$ cat src/rtl/seg7_scan_driver.sv
// Time-multiplexed 7-segment driver: shadow/active digit buffers swap only at frame end.
// Outputs are registered one clock behind the scan index; optional hex glyphs, leading-zero blanking, pin inversion.
module seg7_scan_driver #(
  parameter int NUM_DIGITS  = 4,
  parameter int REFRESH_DIV = 27000,
  parameter int HEX_EN      = 0,
  parameter int ACTIVE_LOW  = 0
) (
  input  logic                    clk,
  input  logic                    rst,
  input  logic                    load,
  input  logic [4*NUM_DIGITS-1:0] digits_in,
  input  logic                    blank_lz,
  output logic [6:0]              segments,
  output logic [NUM_DIGITS-1:0]   an,
  output logic                    frame_pulse
);

  localparam int CW = (REFRESH_DIV > 1) ? $clog2(REFRESH_DIV) : 1;
  localparam int IW = (NUM_DIGITS > 1) ? $clog2(NUM_DIGITS) : 1;
  localparam logic [CW-1:0] CNT_LAST = CW'(REFRESH_DIV - 1);
  localparam logic [IW-1:0] IDX_LAST = IW'(NUM_DIGITS - 1);
  localparam logic [6:0] SEG_POL = {7{ACTIVE_LOW != 0}};
  localparam logic [NUM_DIGITS-1:0] AN_POL = {NUM_DIGITS{ACTIVE_LOW != 0}};

  logic [CW-1:0]             cnt;
  logic [IW-1:0]             idx;
  logic [4*NUM_DIGITS-1:0]   shadow;
  logic [4*NUM_DIGITS-1:0]   active;
  logic                      tc;
  logic                      frame_end;
  logic [3:0]                cur_nib;
  logic                      cur_blank;
  logic                      higher_zero;
  logic [6:0]                seg_log;
  logic [NUM_DIGITS-1:0]     an_log;

  function automatic logic [6:0] glyph(input logic [3:0] v);
    logic [6:0] g;
    case (v)
      4'd0:    g = 7'b1111110;
      4'd1:    g = 7'b0110000;
      4'd2:    g = 7'b1101101;
      4'd3:    g = 7'b1111001;
      4'd4:    g = 7'b0110011;
      4'd5:    g = 7'b1011011;
      4'd6:    g = 7'b1011111;
      4'd7:    g = 7'b1110000;
      4'd8:    g = 7'b1111111;
      4'd9:    g = 7'b1110011;
      4'd10:   g = (HEX_EN != 0) ? 7'b1110111 : 7'b0000001;
      4'd11:   g = (HEX_EN != 0) ? 7'b0011111 : 7'b0000001;
      4'd12:   g = (HEX_EN != 0) ? 7'b1001110 : 7'b0000001;
      4'd13:   g = (HEX_EN != 0) ? 7'b0111101 : 7'b0000001;
      4'd14:   g = (HEX_EN != 0) ? 7'b1001111 : 7'b0000001;
      default: g = (HEX_EN != 0) ? 7'b1000111 : 7'b0000001;
    endcase
    return g;
  endfunction

  assign tc        = (cnt == CNT_LAST);
  assign frame_end = tc && (idx == IDX_LAST);

  always_ff @(posedge clk) begin
    if (rst) begin
      cnt <= '0;
      idx <= '0;
    end else if (tc) begin
      cnt <= '0;
      idx <= (idx == IDX_LAST) ? '0 : idx + 1'b1;
    end else begin
      cnt <= cnt + 1'b1;
    end
  end

  // A load coinciding with the frame end bypasses the shadow so it is not lost for a whole frame.
  always_ff @(posedge clk) begin
    if (rst) begin
      shadow <= '0;
      active <= '0;
    end else begin
      if (load) shadow <= digits_in;
      if (frame_end) active <= load ? digits_in : shadow;
    end
  end

  // Scan from the top digit down so "this and all higher digits are zero" accumulates naturally.
  always_comb begin
    cur_nib     = '0;
    cur_blank   = 1'b0;
    higher_zero = 1'b1;
    for (int i = NUM_DIGITS - 1; i >= 0; i--) begin
      higher_zero = higher_zero && (active[4*i +: 4] == 4'd0);
      if (i == int'(idx)) begin
        cur_nib   = active[4*i +: 4];
        cur_blank = blank_lz && (i != 0) && higher_zero;
      end
    end
  end

  always_comb begin
    seg_log     = cur_blank ? 7'b0000000 : glyph(cur_nib);
    an_log      = '0;
    an_log[idx] = 1'b1;
  end

  always_ff @(posedge clk) begin
    if (rst) begin
      segments    <= SEG_POL;
      an          <= AN_POL;
      frame_pulse <= 1'b0;
    end else begin
      segments    <= seg_log ^ SEG_POL;
      an          <= an_log ^ AN_POL;
      frame_pulse <= frame_end;
    end
  end

endmodule
$ cat config.mk
export PLATFORM = asap7
export DESIGN_NAME = seg7_scan_driver
export DESIGN_NICKNAME = d
export VERILOG_FILES = /design/src/rtl/seg7_scan_driver.sv
export SDC_FILE = /design/constraint.sdc
export NUM_CORES = 1
export LEC_CHECK = 0
export BUFFER_PORTS_ARGS = -buffer_cell BUFx2_ASAP7_75t_R
export CORE_ASPECT_RATIO = 1.75
export CORE_MARGIN = 1.5
export CORE_UTILIZATION = 54
export CORNER = TC
export CTS_CLUSTER_SIZE = 12
export DETAILED_ROUTE_END_ITERATION = 16
export GPL_TIMING_DRIVEN = 0
export PLACE_DENSITY = 0.74
export SLEW_MARGIN = 30
export SYNTH_ARGS = -nofsm -noshare
export SYNTH_HDL_FRONTEND = slang
export SYNTH_SLANG_ARGS = --single-unit
$ cat constraint.sdc
# times in ps, capacitances in fF
create_clock -name clk -period 628 [get_ports clk]
set_input_delay 125.6 -clock clk [delete_from_list [all_inputs] [get_ports clk]]
set_output_delay 125.6 -clock clk [all_outputs]
set_load 0.5 [all_outputs]
# After elaboration in Yosys (flattened, before gate mapping)
# Memories as Yosys holds them, arrays and structs flattened. A register that Yosys moved wholly into a read port is not among the register bits.
# Index checks and enable logic that the tools add are counted.
# Widths: inputs -> output; s select.
[totals] regBits=54 romBits=112 inputBits=20 output_inout_bits=12 elab_cells=41 memories=1
[memory_table] name="(no name shown)" words=16 width=7 read_ports=1 rd_ports_with_merged_regs=1 write_ports=0 line="40" rtl="case (v)"
[classes] addsub=2 n_lt_le_gt_ge=2 eq_ne=5 muxes=12 reduce_logical=13
[op_table] cell="$mux 16" n=1
[op_table] cell="$mux 4" n=4
[op_table] cell="$add 15x1->15 const B" n=1
[op_table] cell="$eq 15x15->1 const B" n=1
[op_table] cell="$logic_not 4->1" n=3
[op_table] cell="$logic_and 1x1->1" n=7
[op_table] cell="$mux 1" n=5
[op_table] cell="$eq 2x2->1 const A" n=2
[op_table] cell="$reduce_or 2->1" n=2
[op_table] cell="$lt 2x3->1 const B" n=1
[op_table] cell="$add 2x1->2 const B" n=1
[op_table] cell="$demux 1 s2" n=1
[op_table] cell="$eq 1x2->1 const A" n=1
[op_table] cell="$eq 2x2->1 const B" n=1
[op_table] cell="$ge 2x1->1 const B" n=1
[op_table] cell="$logic_not 2->1" n=1
[op_table] cell="$mux 2" n=1

# Depth between registers and ports, before layout
# Gate-level depths: netlist of run 1.
[logic_depth] ltp_word=7 mapped_depth=7 mapped_depth_nobuf=5

# Worst setup path before layout of run 1
# OpenSTA, ideal clock, no wires.
[synth_path] path_type="flip-flop to flip-flop" start="register cnt[0]" end="register cnt[14]" setup_time_ps=14.2 arrival_ps=282.9 required_ps=613.8 setup_slack_ps=330.9 path_stages_with_launch=6 n_path_buf=0 cell_sequence="DFFHQNx1 -> OR5x1 -> OR4x1 -> OR4x1 -> XOR2x2 -> AND2x4"
[synth_via] elab_chain_len=2
[synth_lines] element="from (decl)" line="26" rtl="logic [CW-1:0] cnt;"
[synth_lines] element="from (signal assigned)" line="72" rtl="cnt <= cnt + 1'b1;"
[synth_lines] element="parallel branches: the longest is 2 deep, another holds $add 15x1->15"
# Parallel ways; which one is timed is not known.
# A chain may end at the register's enable or synchronous reset.

# Final worst setup path of run 1
# Ends and elaborated chain as after synthesis.

==> metrics, run 1 <==
H-tree levels=3; DP HPWL=511 um; Main synth FF type=DFFHQNx1; CP Class=flop to flop; hold path startpoint=active[2]$_SDFFE_PP0P_; Antenna Violating Nets Remaining=0; routed vias=2580; Final GP Congestion=0.513; CTS tree=built; mean area per synthesized cell=0.137 sq um; Hold Buf Count CTS=0; total congestion overflow=0; Total Nets Final=between 300 and 400; largest area contributor in the netlist=DFFHQNx1; post-CTS resize count=0; drt drc=0; Max Cap Violations=0; DR iter-0 viols=36; total power=0.226 mW; worst path cell trace=OR5x1 > OR4x1 > OR4x1 > XOR2x2 > AND2x4; final setup fails=0; WP buf/inv=0; unrepaired setup endpoints after global routing=false; Post-Syn Instances=302; crit-path max cell delay=72 ps; Final Non-Filler Cells=433; vias per cell=5.96; clk_skew=4.42 ps; synth warn=1; post-synth top area share=0.431; part of the Yosys area used for sequential elements=0.431; CTS Buffer Depth=2; worst skew pair latency=61 ps; setup bufs post-CTS=0; Worst path slowest cell=DFFHQNx1; FF+latch count, synth=61; share of synthesized flip-flops with an asynchronous set or reset=0; CP startpoint=cnt[0]$_SDFF_PP0_; GRT Resource Usage Total=0.0588; Slew Viols, Final=0; vias in the first global route=2521; DRT Pass-1 Iters=3; VDD IR-drop max=1510 uV; total negative slack=0 ps; core footprint=74.7 sq um; Area growth syn-to-layout=16.0%; Initial Utilization=0.553; period utilisation layout=0.500; top-count cell post-synth=DFFHQNx1; Syn Std Cell Area=41.3 sq um; Commonest cells post-synth=61 x DFFHQNx1, 38 x INVx1, 33 x NAND2x1; crit start category=flop; crit-path leading delay family=simple AND/OR/NAND/NOR gates; CP Max Fanout=7; Yosys cell types=32; largest net degree at the start of global routing=11; Die Area=around 140 sq um; FMAX=3.19 GHz; min cycle time layout=around 310 ps; Root Buffer Master=BUFx4; total number of placement rows=42; Clock transition at path regs=21 ps; P per Cell Area=4720 nW/um^2; Inst Count DP=417; Hold Fails Final Rpt=0; worst r2r src=cnt[0]$_SDFF_PP0_; CTS Buf Count=9; nature of the critical path endpoint=flop; Rel. slew slack=0.744; I/O pin cnt=32; die width=9.61 um; IO buf count=31; share of post-route cells with drive strength above 1=0.358; HP Class=flop to flop; Lkg Pwr=43.5 nW; global-route wire length before repair=1.04 mm; WL final=637 um; most used cell, CP=OR4x1; Antenna Cells=0; Die Y=14.6 um; worst endpoint required time=681 ps; outcome=completed; Mapped Nets=322; WL/cell=1.47 um; Worst Tran Pin Value=~80 ps; Arr. time, crit path=approximately 370 ps; synth top area cells=DFFHQNx1 43%, NAND2x1 7.0%, AOI22x1 4.6%; clk sink count=61
## kinds of logic after synthesis
family | after synthesis | synth area share
xor gates and xnor gates | 3 | 0.0117
DFF | 61 | 0.431
AOI/OAI and AO/OA | 68 | 0.219
buffers and inverters | 52 | 0.0742
and+or+nand+nor | 118 | 0.264
## power breakdown
part | leakage, nW | switching (mW) | internal (mW)
clock | 2.35 | 0.0403 | 0.0516
combinational | 27.6 | 0.00782 | 0.00776
sequential | 13.5 | 0.00132 | 0.117
total | 43.5 | 0.0494 | 0.176
## layer usage
metal,up-vias,track usage,share of wire,routed length [um]
M1,1113,-,-,-
M2,1361,0.0931,0.33,213
M3,83,0.134,0.55,351
M4,23,0.0209,0.066,42
M5,0,0.0360,0.046,29
M6,0,0,0,0
M7,-,0,0,0
## layout make-up
class                   instances  area, sq um
clock buffers                  14         1.74
multi-input cells             189         20.4
flip-flops and latches         61         17.8
fillers                       403         26.8
repair buffers                 31         2.26
clock inverters                 2        0.146
plain buffers                  14         1.40
well taps                      84         2.45
inverters                      38         1.66
## placed cells by master (no fill, tap or decap), drive strengths merged
master  count
DFFHQN     61
BUF        59
INV        40
NAND2      34
OR2        21
AO21       20
AND3       18
AOI22      13
AND2       13
OR4         9
OR3         8
AO211       7
OA21        7
AOI211      6
AND4        5
NOR2        5
OR5         4
OAI22       4
AOI21       3
OAI21       3
AO22        2
OA211       2
XOR2        2
AND5        1
XNOR2       1
OA31        1
## registers in the layout (all words and copies together), names as in the netlist
name / cells
idx: 2
shadow: 16
segments: 7
active: 16
cnt: 15
an: 4
frame_pulse: 1
## through the flow
| stage | setup WS [ps] | utilization | hold slack [ps] | instance area [sq um] |
|---|---|---|---|---|
| 5_1_grt | 307 | 0.641 | 55.7 | 47.9 |
| 2_1_floorplan | 331 | - | 49.9 | 41.3 |
| 3_3_place_gp | 316 | 0.616 | 53.7 | 46.0 |
| 3_5_place_dp | 314 | 0.616 | 54.1 | 46.0 |
| 6_report | 314 | 0.641 | 53.9 | 47.9 |
| 4_1_cts | 313 | 0.641 | 54.2 | 47.9 |
## path summary, 6_finish.rpt
check	end	slack, ps	cells past startpoint
worst min register to register	active[2]$_SDFFE_PP0P_	54	1
worst min-delay path	active[2]$_SDFFE_PP0P_	54	1
worst max register to register	cnt[14]$_SDFF_PP0_	314	5
worst max-delay path	cnt[14]$_SDFF_PP0_	314	5
Note: power is estimated with default switching activity, not from simulation.
==> inputs of run 2 (changes only) <==
Settings changed: ABC_AREA set to 1, PLACE_DENSITY 0.74 to 0.76.
Clock period 628 ps to 260 ps, I/O delays scaled along.
==> run 2 against run 1 <==
The run now ends with setup timing unresolved. Cell count is 26% higher. First-iteration DRC count is 47% higher. Clock power is 120% higher. Count of clock-buffer cells in the layout stayed put. Cell area is 21% higher. Via count is 18% higher. Clock skew is 0.15 ps lower. Critical endpoint is now segments[5]$_SDFF_PP0_.
==> metrics, run 2 <==
outcome=complete, but fails checks; failing checks=setup timing; crit-path leading delay family=buffers and inverters; core footprint=85.3 sq um; DRT Pass-1 Iters=4; worst endpoint required time=306 ps; grt peak-use layer=M3; Syn Std Cell Area=47.4 sq um; Root Buffer Master=BUFx4; Commonest cells post-synth=65 x INVx1, 61 x DFFHQNx1, 55 x NOR2x1; WP depth=8; min cycle time layout=264 ps; Rel. slew slack=0.793; Initial Utilization=0.556; crit start category=flop; I/O pin cnt=32; Power Internal=0.413 mW; CP Max Fanout=5; die width=10.1 um; synth top area cells=DFFHQNx1 38%, NOR2x1 10%, AOI21x1 7.9%; largest net degree at the start of global routing=11; Clock transition at path regs=a little over 20 ps; Inst Count DP=494; vias per cell=5.60; part of the Yosys area used for sequential elements=0.375; crit path capture=segments[5]$_SDFF_PP0_; WP buf/inv=3; clk_skew=4.27 ps; Antenna Cells=0; Reg power frac=0.535; power share of the combinational group=0.082; drt drc=0; post-route cell area=58.1 sq um; crit-path max cell delay=74 ps; share of synthesized flip-flops with an asynchronous set or reset=0; Antenna Violating Nets Remaining=0; DP Worst Slack=-38.5 ps; top-count cell post-synth=INVx1; total congestion overflow=0; H-tree levels=3; CP startpoint=idx[0]$_SDFFE_PP0P_; CTS tree=built; DP HPWL=between 500 and 600 um; Yosys cell types=28; largest area contributor in the netlist=DFFHQNx1; routing usage on M2=0.100; CP Class=flop to flop; worst path cell trace=BUFx12f > NAND2x2 > NOR2x1 > AOI21x1 > BUFx3 > AOI21x1 > BUFx3 > AOI21x1; Worst path slowest cell=DFFHQNx2; most frequent cells in the layout=62 x INVx1, 60 x DFFHQNx1, 54 x NOR2x1, 40 x BUFx2, 32 x AOI21x1; PnR worst setup slack=-3.88 ps; worst reg-to-reg path cell count=8; M3 Use GR=0.153; Post-Syn Instances=approximately 370; worst skew pair latency=61 ps; FILL cells=450; Final GP Congestion=0.541; Die Y=roughly 15 um; routed vias=3057; worst r2r src=idx[0]$_SDFFE_PP0P_; total power=0.534 mW; IO buf count=30; WL/cell=1.42 um; FMAX=roughly 3.8 GHz; period utilisation layout=1.01; Psw=0.121 mW; Area growth syn-to-layout=22.5%; most used cell, CP=AOI21x1; total number of placement rows=45; vias in the first global route=2992; global-route wire length before repair=~1.3 mm; Worst Tran Pin Value=around 66 ps; Main synth FF type=DFFHQNx1; DR iter-0 viols=53; GRT Resource Usage Total=0.0635; VDD IR-drop max=3220 uV; reg2reg end=segments[5]$_SDFF_PP0_; total negative slack=-13.2 ps; Sw Share=0.227; FF+latch count, synth=61; clk sink count=61; Final Non-Filler Cells=546; leading cell type in the layout, fill and taps excluded=INVx1; hold slack=26.7 ps; Slew Viols, Final=0; mean area per synthesized cell=0.127 sq um; Max Cap Violations=0; P per Cell Area=9200 nW/um^2; CTS Buffer Depth=2; Lkg Pwr=55.0 nW; setup slack, reg-to-reg=-4 ps; DP Area=52.5 sq um; clock power share=0.383; CTS Buf Count=9; unrepaired setup endpoints after global routing=true; Hold Fails Final Rpt=0; largest registers=active: 16 flops, shadow: 16 flops, cnt: 15 flops; share of post-route cells with drive strength above 1=0.305; HP Class=input pin to flop; Mapped Nets=394; post-synth top area share=0.375; synth warn=1; final setup fails=5; Die Area=155 sq um; M4 Usage GRT=0.0240; WL final=777 um; Total Nets Final=473; Arr. time, crit path=310 ps; nature of the critical path endpoint=flop; Final Core Density=0.681
==> run 2: cell count changes after synthesis, moves of 11 or more <==
cell	previous run	this run
AOI22x1	13	0
OR2x2	21	0
OAI21x1	3	24
NAND2x1	33	22
NOR2x1	5	55
AOI21x1	3	32
INVx1	38	65
NAND3x1	0	20
==> run 2: area by class of cell <==
cell class | count | area (sq um) | area share
Multi-Input combinational cell | 228 | 25.3 | 0.435
Sequential cell | 61 | 17.8 | 0.306
Timing Repair Buffer | 67 | 5.79 | 0.0996
Inverter | 73 | 3.54 | 0.0610
Tap cell | 90 | 2.62 | 0.0452
Clock buffer | 14 | 1.63 | 0.0281
Buffer | 13 | 1.44 | 0.0248
==> run 2: tightest hold or removal path: stages <==
cell and delay (ps):
BUFx2 15, NOR2x1 9, AO21x1 16, NOR2x1 9
==> run 2: worst min-delay path by stage <==
stage                            from                    to  slack, ps  cells after the start
detailed placement  cnt[2]$_SDFF_PP0_     cnt[2]$_SDFF_PP0_         64                      2
CTS                      digits_in[7]  shadow[7]$_SDFF_PP0_         26                      4
global placement    cnt[2]$_SDFF_PP0_     cnt[2]$_SDFF_PP0_         64                      2
floorplan           cnt[2]$_SDFF_PP0_     cnt[2]$_SDFF_PP0_         62                      2
global route             digits_in[1]  shadow[1]$_SDFF_PP0_         25                      4
finish                   digits_in[7]  shadow[7]$_SDFF_PP0_         27                      4
==> run 2: repair_timing <==
action	CTS	global route
endpoints found under the setup margin	32	23
pin swaps	8	13
setup buffers	21	15
hold buffers	0	0
hold endpoints to repair	0	0
gates resized for setup	5	2
gates cloned	1	1
==> run 2: per-layer routing <==
metal | up-vias | wire length (um)
M1 | 1333 | -
M2 | 1608 | 240
M3 | 87 | 465
M4 | 29 | 40
M5 | 0 | 31
M6 | 0 | 0
M7 | - | 0
==> run 2: power groups by stage <==
stage	clock, mW	sequential, mW	combinational [mW]
finish	0.205	0.286	0.0440
global route	0.215	0.286	0.0466
floorplan	0	0.296	0.0326
CTS	0.206	0.286	0.0439
detailed placement	0	0.296	0.0429
global placement	0	0.296	0.0424
==> run 2: logic make-up after synthesis <==
family | count (synthesis) | share of synthesized area
XOR/XNOR | 3 | 0.0101
buffers and inverters | 86 | 0.103
AND/OR/NAND/NOR | 142 | 0.322
flip-flops | 61 | 0.375
AO/OA/AOI/OAI | 82 | 0.190
